==> src/rtl/fifo_ecc_pkg.sv <==
// Shared ECC definitions for the FIFO write-side encoder and read-side decoder.
// Both ends call ecc_calc so their check-bit rules cannot drift apart.
package fifo_ecc_pkg;

    localparam int DEF_DATA_WIDTH = 32;
    localparam int DEF_ECC_WIDTH  = 5;
    localparam int CALC_DATA_W    = 32;
    localparam int CALC_ECC_W     = 5;

    typedef enum logic [1:0] {
        SKID_EMPTY = 2'b00,
        SKID_MAIN  = 2'b10,
        SKID_FULL  = 2'b11
    } skid_state_t;

    // Bit j feeds check bit i when index j has bit i set; data[0] feeds none.
    function automatic logic [CALC_ECC_W-1:0] ecc_calc(
        input logic [CALC_DATA_W-1:0] data
    );
        logic [CALC_ECC_W-1:0] e;
        e = '0;
        for (int j = 0; j < CALC_DATA_W; j++) begin
            for (int i = 0; i < CALC_ECC_W; i++) begin
                if (j[i]) e[i] = e[i] ^ data[j];
            end
        end
        return e;
    endfunction

endpackage

==> src/rtl/ecc_skid_buf.sv <==
// Two-entry valid/ready buffer: main register drives the outputs,
// skid register absorbs the word in flight when the sink stalls.
module ecc_skid_buf
    import fifo_ecc_pkg::*;
#(
    parameter int W = 37
) (
    input  logic         clk,
    input  logic         rst,
    input  logic         in_valid,
    output logic         in_ready,
    input  logic [W-1:0] in_data,
    output logic         out_valid,
    input  logic         out_ready,
    output logic [W-1:0] out_data
);

    skid_state_t state, state_nxt;
    logic [W-1:0] main_q, skid_q;
    logic accept, present;

    assign accept  = in_valid && in_ready;
    assign present = out_valid && out_ready;

    always_ff @(posedge clk or posedge rst) begin
        if (rst) state <= SKID_EMPTY;
        else     state <= state_nxt;
    end

    always_comb begin
        state_nxt = state;
        unique case (state)
            SKID_EMPTY: if (accept) state_nxt = SKID_MAIN;
            SKID_MAIN: begin
                if (accept && !present)      state_nxt = SKID_FULL;
                else if (present && !accept) state_nxt = SKID_EMPTY;
            end
            SKID_FULL: if (present) state_nxt = SKID_MAIN;
            default: state_nxt = SKID_EMPTY;
        endcase
    end

    // in_ready depends only on the state register, never on out_ready.
    always_comb begin
        in_ready  = (state != SKID_FULL);
        out_valid = (state != SKID_EMPTY);
    end

    always_ff @(posedge clk or posedge rst) begin
        if (rst) begin
            main_q <= '0;
            skid_q <= '0;
        end else begin
            if (state == SKID_FULL && present)
                main_q <= skid_q;
            else if (accept && (state == SKID_EMPTY || present))
                main_q <= in_data;
            if (accept && state == SKID_MAIN && !present)
                skid_q <= in_data;
        end
    end

    assign out_data = main_q;

endmodule

==> src/rtl/ecc_encode_stage.sv <==
// Write-side Hamming ECC encoder with debug single-bit error injection
// and a wrapping count of words handed to the FIFO.
module ecc_encode_stage
    import fifo_ecc_pkg::*;
#(
    parameter int DATA_WIDTH = DEF_DATA_WIDTH,
    parameter int ECC_WIDTH  = DEF_ECC_WIDTH,
    parameter int CNT_WIDTH  = 16,
    parameter int IDX_WIDTH  = $clog2(DATA_WIDTH)
) (
    input  logic                  clk,
    input  logic                  rst,
    input  logic                  in_valid,
    output logic                  in_ready,
    input  logic [DATA_WIDTH-1:0] in_data,
    input  logic                  inj_en,
    input  logic [IDX_WIDTH-1:0]  inj_bit,
    output logic                  out_valid,
    input  logic                  out_ready,
    output logic [DATA_WIDTH-1:0] out_data,
    output logic [ECC_WIDTH-1:0]  out_ecc,
    output logic [CNT_WIDTH-1:0]  enc_count
);

    localparam int W = DATA_WIDTH + ECC_WIDTH;

    logic [ECC_WIDTH-1:0]  ecc;
    logic [DATA_WIDTH-1:0] flip;
    logic [W-1:0]          buf_out;

    assign ecc = ECC_WIDTH'(ecc_calc(CALC_DATA_W'(in_data)));

    // Out-of-range indices match no bit, so injection is suppressed.
    always_comb begin
        flip = '0;
        for (int j = 0; j < DATA_WIDTH; j++) begin
            flip[j] = inj_en && (inj_bit == IDX_WIDTH'(j));
        end
    end

    ecc_skid_buf #(
        .W(W)
    ) u_skid (
        .clk      (clk),
        .rst      (rst),
        .in_valid (in_valid),
        .in_ready (in_ready),
        .in_data  ({in_data ^ flip, ecc}),
        .out_valid(out_valid),
        .out_ready(out_ready),
        .out_data (buf_out)
    );

    assign out_data = buf_out[W-1:ECC_WIDTH];
    assign out_ecc  = buf_out[ECC_WIDTH-1:0];

    always_ff @(posedge clk or posedge rst) begin
        if (rst)                        enc_count <= '0;
        else if (out_valid && out_ready) enc_count <= enc_count + 1'b1;
    end

endmodule

==> config.mk <==
export PLATFORM = asap7
export DESIGN_NAME = ecc_encode_stage
export DESIGN_NICKNAME = d
export VERILOG_FILES = /design/src/rtl/fifo_ecc_pkg.sv /design/src/rtl/ecc_skid_buf.sv /design/src/rtl/ecc_encode_stage.sv
export SDC_FILE = /design/constraint.sdc
export NUM_CORES = 1
export LEC_CHECK = 0
export BUFFER_PORTS_ARGS = -buffer_cell BUFx2_ASAP7_75t_R
export CORE_ASPECT_RATIO = 1.2
export CORE_MARGIN = 1
export CORE_UTILIZATION = 64
export CORNER = BC
export DETAILED_ROUTE_END_ITERATION = 10
export HOLD_SLACK_MARGIN = 8.0
export PLACE_DENSITY = 0.88
export SLEW_MARGIN = 20
export SYNTH_ARGS = -nofsm -noshare
export SYNTH_HDL_FRONTEND = slang
export SYNTH_HIERARCHICAL = 1
export SYNTH_MINIMUM_KEEP_SIZE = 0
export SYNTH_SLANG_ARGS = --single-unit
==> constraint.sdc <==
# times in ps, capacitances in fF
create_clock -name clk -period 500 [get_ports clk]
set_input_delay 100 -clock clk [delete_from_list [all_inputs] [get_ports clk]]
set_output_delay 100 -clock clk [all_outputs]
set_load 1 [all_outputs]
After elaboration in Yosys (flattened, before gate mapping) --
Cells that the tools add are included.
Operators by class: add/subtract/negate cells 1, muxes and demuxes 7, equality and inequality tests 37, reduce and logical (&&, ||, !) cells 48, bitwise gates (word level) 76
Operators with widths (number):
- $eq A5 B5 Y1 const B | 16
- $xor A1 B1 Y1 | 75
- $mux W37 | 2
- $eq A5 B4 Y1 const B | 8
- $logic_and A1 B1 Y1 | 40
- $xor A32 B32 Y32 | 1
- $eq A5 B3 Y1 const B | 4
- $add A16 B1 Y16 const B | 1
- $eq A5 B2 Y1 const B | 2
- $mux W2 | 4
- $pmux W2 S3 | 1
- $eq A5 B1 Y1 const B | 1
- $logic_not A5 Y1 | 1
- $eq A2 B2 Y1 const B | 2
- $ne A2 B1 Y1 const B | 2
- $reduce_bool A2 Y1 | 2
- $ne A3 B1 Y1 const B | 1
- $reduce_and A3 Y1 | 1
- $logic_not A1 Y1 | 2
- $logic_not A2 Y1 | 1
- $ne A2 B2 Y1 const B | 1
- $logic_or A1 B1 Y1 | 1
Word-level totals: output and inout port bits 55, bits of input ports 42, register bits 92, word-level logic and storage cells 173

Depth between registers and ports, before layout --
depth after elaboration 17, mapped depth 9, depth with buffers taken out 7

By module --
Netlist, hierarchy kept.
By module, submodules not included:
- ecc_skid_buf | area each 65.916 µm², cells each 434, times used 1
- ecc_encode_stage | area each 29.379 µm², cells each 208, times used 1

Worst setup path before layout --
OpenSTA, ideal clock, no wires.
path kind reg-to-reg, from register u_skid.state[0], to register enc_count[15], slack 228.1 ps, cell stages (with the launch flop) 9, path buffers 1, period minus slack after synthesis 271.9 ps, arrival 256.7 ps, required time 484.8 ps, cells stage by stage DFFASRHQNx1 AND2x2 BUFx2 INVx1 NAND2x2 OR5x1 OR5x1 OR4x1 XNOR2x1
Between the ends: longest elaborated chain between the ends 2
Ends and longest elaborated chain:
- start: declaration | RTL line ecc_skid_buf.sv:18 | skid_state_t state, state_nxt;
- start signal: assignment | RTL line ecc_skid_buf.sv:27 | else state <= state_nxt;
- $reduce_bool A2 Y1 | RTL line ecc_skid_buf.sv:46 | out_valid = (state != SKID_EMPTY);
- named net out_valid | RTL line ecc_encode_stage.sv:18 | output logic out_valid,
- $logic_and A1 B1 Y1 | RTL line ecc_encode_stage.sv:59 | else if (out_valid && out_ready) enc_count <= enc_count + 1'b1;
- end signal: assignment | RTL line ecc_encode_stage.sv:59
- end: declaration | RTL line ecc_encode_stage.sv:22 | output logic [CNT_WIDTH-1:0] enc_count
The timed path passes the listed nets, and every way through them passes these cells. A chain may end at the register's enable or synchronous reset.

Final worst setup path --
from register u_skid.state[0], to output port out_valid
Between the ends: longest elaborated chain between the ends 1
Ends and longest elaborated chain (RTL line):
- $reduce_bool A2 Y1 | ecc_skid_buf.sv:46
- end: declaration | ecc_encode_stage.sv:18
No other way between the ends.

==> flow_summary.html <==
<table>
<tr><th>Metric</th><th>Value</th></tr>
<tr><th colspan="2">Layout</th></tr>
<tr><td>Ratio of cells with drive above 1 in the final layout</td><td>0.473</td></tr>
<tr><td>Number of diodes</td><td>0</td></tr>
<tr><td>Final Instance Area</td><td>108 um^2</td></tr>
<tr><td>NumNets Final</td><td>roughly 840</td></tr>
<tr><td>Final standard cell utilization of the core</td><td>0.737</td></tr>
<tr><td>Synth-to-Final Area Change</td><td>13.3%</td></tr>
<tr><th colspan="2">Power</th></tr>
<tr><td>Max VDD drop</td><td>5.98 mV</td></tr>
<tr><td>Overall Power</td><td>roughly 1.1 mW</td></tr>
<tr><td>Power density normalized to cell area</td><td>approximately 10000 mW/mm^2</td></tr>
<tr><td>Leak Pwr</td><td>56.5 nW</td></tr>
<tr><th colspan="2">Critical path</th></tr>
<tr><td>Worst setup path start</td><td>u_skid/state[0]</td></tr>
<tr><td>Endpoint kind of the worst setup timing path</td><td>output pin</td></tr>
<tr><td>Worst endpoint required time</td><td>400 ps</td></tr>
<tr><td>Worst Reg2Reg Path Length in Cells</td><td>7</td></tr>
<tr><td>Chain of cells forming the critical path</td><td>AND2x2 &gt; INVx1 &gt; BUFx2</td></tr>
<tr><td>Delay-heaviest family, CP</td><td>flip-flops</td></tr>
<tr><td>Buffering stage count on the worst path with inverters included</td><td>2</td></tr>
<tr><td>Depth of the critical timing path with buffers and inverters included</td><td>3</td></tr>
<tr><td>Data arrival time of the critical path</td><td>232 ps</td></tr>
<tr><td>Category of the critical setup timing path</td><td>reg -&gt; out</td></tr>
<tr><td>CP max-delay cell</td><td>DFFASRHQNx1</td></tr>
<tr><td>Maximum fanout along the worst path</td><td>38</td></tr>
<tr><td>Startpoint type of the worst setup path</td><td>flop</td></tr>
<tr><td>Largest incremental delay on the critical path</td><td>64 ps</td></tr>
<tr><td>Source of the worst register-to-register timing path</td><td>u_skid/state[0]</td></tr>
<tr><th colspan="2">Placement</th></tr>
<tr><td>Input/output buffers</td><td>between 90 and 100</td></tr>
<tr><td>Placed wire-length estimate after detailed placement</td><td>~1400 um</td></tr>
<tr><td>Final Wtd Congestion</td><td>roughly 0.6</td></tr>
<tr><td>Placed inst area</td><td>105 um^2</td></tr>
<tr><th colspan="2">Synth</th></tr>
<tr><td>Post-synthesis instance area</td><td>around 95 um^2</td></tr>
<tr><td>Leading post-synthesis cells by instance count</td><td>100 x INVx1, 92 x DFFASRHQNx1, 82 x XNOR2x2, 41 x NOR2x1, 41 x OR3x1</td></tr>
<tr><td>Top flip-flop cell by instance count after synthesis</td><td>DFFASRHQNx1</td></tr>
<tr><td>Share of the synthesized area in the top cell type</td><td>0.366</td></tr>
<tr><td>Post-synthesis register bit count</td><td>92</td></tr>
<tr><td>Cell variety after synth</td><td>27</td></tr>
<tr><td>Count leader, synth</td><td>INVx1</td></tr>
<tr><td>Number of cells produced by synthesis</td><td>roughly 640</td></tr>
<tr><td>Asr flop ratio synth</td><td>1.00</td></tr>
<tr><td>Average cell area after synthesis</td><td>0.148 um^2</td></tr>
<tr><td>Number of warning messages in the yosys log</td><td>33</td></tr>
<tr><td>Leading cell types by total area after synthesis</td><td>DFFASRHQNx1 37%, XNOR2x2 14%, AO211x2 9.1%</td></tr>
<tr><td>Area leader, netlist</td><td>DFFASRHQNx1</td></tr>
<tr><td>Share of the yosys chip area belonging to registers</td><td>0.366</td></tr>
<tr><th colspan="2">Clock tree</th></tr>
<tr><td>Number of cells upsized or downsized after cts</td><td>0</td></tr>
<tr><td>Clock latency on the worst-skew pair</td><td>50 ps</td></tr>
<tr><td>Depth of the CTS H-tree</td><td>3</td></tr>
<tr><td>Post-CTS Hold Buffers</td><td>0</td></tr>
<tr><td>Root cell of the clock tree</td><td>BUFx4</td></tr>
<tr><td>Largest buffer count on any clock path</td><td>2</td></tr>
<tr><td>Clock tree from TritonCTS</td><td>built</td></tr>
<tr><td>Cts bufs inserted</td><td>9</td></tr>
<tr><td>Post-CTS setup buffer count</td><td>0</td></tr>
<tr><td>CTS Sinks</td><td>between 90 and 100</td></tr>
<tr><td>Clock input transition at the sequential cells of the worst setup and hold paths</td><td>just over 20 ps</td></tr>
<tr><th colspan="2">Floorplan</th></tr>
<tr><td>Total die area</td><td>202 um^2</td></tr>
<tr><td>I/O pins</td><td>97</td></tr>
<tr><td>Die H</td><td>15.4 um</td></tr>
<tr><td>Cell Rows</td><td>49</td></tr>
<tr><td>Initial standard-cell utilization of the core</td><td>0.651</td></tr>
<tr><td>Std-Cell Core Area</td><td>146 um^2</td></tr>
<tr><td>Horizontal die dimension</td><td>13.1 um</td></tr>
<tr><th colspan="2">Hold path</th></tr>
<tr><td>Hold Path Class</td><td>reg -&gt; reg</td></tr>
<tr><td>Number of stages on the worst hold path</td><td>2</td></tr>
<tr><td>Worst hold start</td><td>enc_count[15]</td></tr>
<tr><th colspan="2">STA</th></tr>
<tr><td>Transition time at the pin with the least slew margin</td><td>114 ps</td></tr>
<tr><td>Share of the clock period used by the worst path after layout</td><td>0.664</td></tr>
<tr><td>Number of hold-slack violations in the final timing report</td><td>0</td></tr>
<tr><td>Setup skew after layout</td><td>between 3 and 4 ps</td></tr>
<tr><td>Timing-limited maximum frequency</td><td>~3000 MHz</td></tr>
<tr><td>Number of max-slew violations in the final report</td><td>0</td></tr>
<tr><td>Number of setup violations in the final report</td><td>0</td></tr>
<tr><td>Smallest hold slack</td><td>around 42 ps</td></tr>
<tr><td>Final setup TNS</td><td>0 ps</td></tr>
<tr><td>Max-Slew Margin vs Limit</td><td>0.644</td></tr>
<tr><td>Min cycle time layout</td><td>332 ps</td></tr>
<tr><td>RSZ-0062 raised after global routing</td><td>no</td></tr>
<tr><th colspan="2">Drt</th></tr>
<tr><td>DRT M2 WL</td><td>602 um</td></tr>
<tr><td>Vias post-DR</td><td>6852</td></tr>
<tr><td>Average via count per standard cell</td><td>7.63</td></tr>
<tr><td>Number of DRC violations after detailed-routing iteration 0</td><td>209</td></tr>
<tr><td>Routed wire length on M4</td><td>between 200 and 300 um</td></tr>
<tr><td>Final wirelength</td><td>2000 um</td></tr>
<tr><td>Post-detailed-route count of antenna-violating nets</td><td>0</td></tr>
<tr><td>M3 layer wire length in the routed design</td><td>between 1000 and 1500 um</td></tr>
<tr><td>DRC</td><td>0</td></tr>
<tr><td>First-pass DRT Iterations</td><td>5</td></tr>
<tr><td>Average wire per cell in the routed design</td><td>2.23 um</td></tr>
<tr><th colspan="2">GRT</th></tr>
<tr><td>Wire length of the first global-routing pass</td><td>about 3100 um</td></tr>
<tr><td>Total GRT Usage</td><td>0.121</td></tr>
<tr><td>Congestion Overflow GR</td><td>0</td></tr>
<tr><td>Largest net degree at the start of global routing</td><td>77</td></tr>
<tr><td>Via count of the first global-routing pass</td><td>6132</td></tr>
<tr><th colspan="2">Flow run</th></tr>
<tr><td>Max Cap Viol</td><td>0</td></tr>
<tr><th colspan="2">Run status</th></tr>
<tr><td>Run status</td><td>complete, no violations</td></tr>
</table>
## per-layer routing
metal  global-route usage  up-vias  share of wire
M1                      -     2422              -
M2                  0.260     3649           0.30
M3                  0.261      696           0.52
M4                 0.0280       85           0.14
M5                 0.0358        0          0.037
M6                      0        0              0
M7                      0        -              0
## area by class of cell
type                            instances  area (um^2)
Clock buffer                           15         2.04
Inverter                              100         4.39
Timing Repair Buffer                  103         8.08
Fill cell                             672         38.4
Tie cell                               92         4.02
Sequential cell                        92         34.9
Tap cell                               98         2.86
Clock inverter                          1        0.102
Multi-Input combinational cell        397         51.6
## worst reg2reg max path, stage delays in order, from the launching register on
cell,delay (ps)
DFFASRHQNx1,64
AND2x2,51
INVx1,46
NAND2x2,13
OR5x1,49
OR5x1,48
OR4x1,33
XNOR2x1,10
## flip-flops by register name, indices dropped and copies added (netlist names)
name,cells
u_skid/state,2
u_skid/out_data,37
enc_count,16
u_skid/skid_q,37
## layout by cell type (no fill, tap or decap)
cell	count
INVx1	99
BUFx2	97
DFFASRHQNx1	92
TIEHIx1	92
XNOR2x2	82
OR3x1	41
NOR2x1	41
OA211x2	37
AO33x2	37
AO211x2	37
OA21x2	37
NAND2x1	20
XOR2x2	13
AND3x1	12
OR5x1	9
AND2x2	9
BUFx4	9
OR4x1	5
BUFx3	5
OR2x2	4
OAI21x1	4
AND4x1	3
BUFx12	3
XNOR2x1	2
BUFx8	2
BUFx16f	2
NAND2x2	1
AO21x1	1
INVx5	1
NOR2x2	1
AOI21x1	1
INVx2	1
## through the flow
| stage | std cells | worst slack [ps] |
|---|---|---|
| 3_3_place_gp | 880 | 149 |
| 5_1_grt | 898 | 162 |
| 6_report | 898 | 168 |
| 2_1_floorplan | 732 | 228 |
| 4_1_cts | 896 | 176 |
| 3_5_place_dp | 880 | 145 |
## power by group
group,internal (mW),leakage [nW],switching [mW]
combinational,0.254,43.8,0.201
clock,0.105,1.80,0.0946
sequential,0.356,10.9,0.0488
## path summary, 6_finish.rpt
path	endpoint	slack, ps
worst max-delay path	out_valid	168
worst min-delay path	enc_count[15]	42
worst max register to register	enc_count[15]	174
worst min register to register	enc_count[15]	42
max in group asynchronous	u_skid/skid_q[17]	353
min in group asynchronous	u_skid/out_data[31]	63
## cell families (layout without fill, tap and decap cells)
kind of cell              count (synthesis)  in the layout  share of synthesized area
and+or+nand+nor                         146            146                      0.139
buffers and inverters                   151            219                     0.0912
xor gates and xnor gates                 97             97                      0.164
other                                     2             92                   0.000918
AOI/OAI and AO/OA                       154            154                      0.239
DFF                                      92             92                      0.366
(Power assumes the default switching activity.)
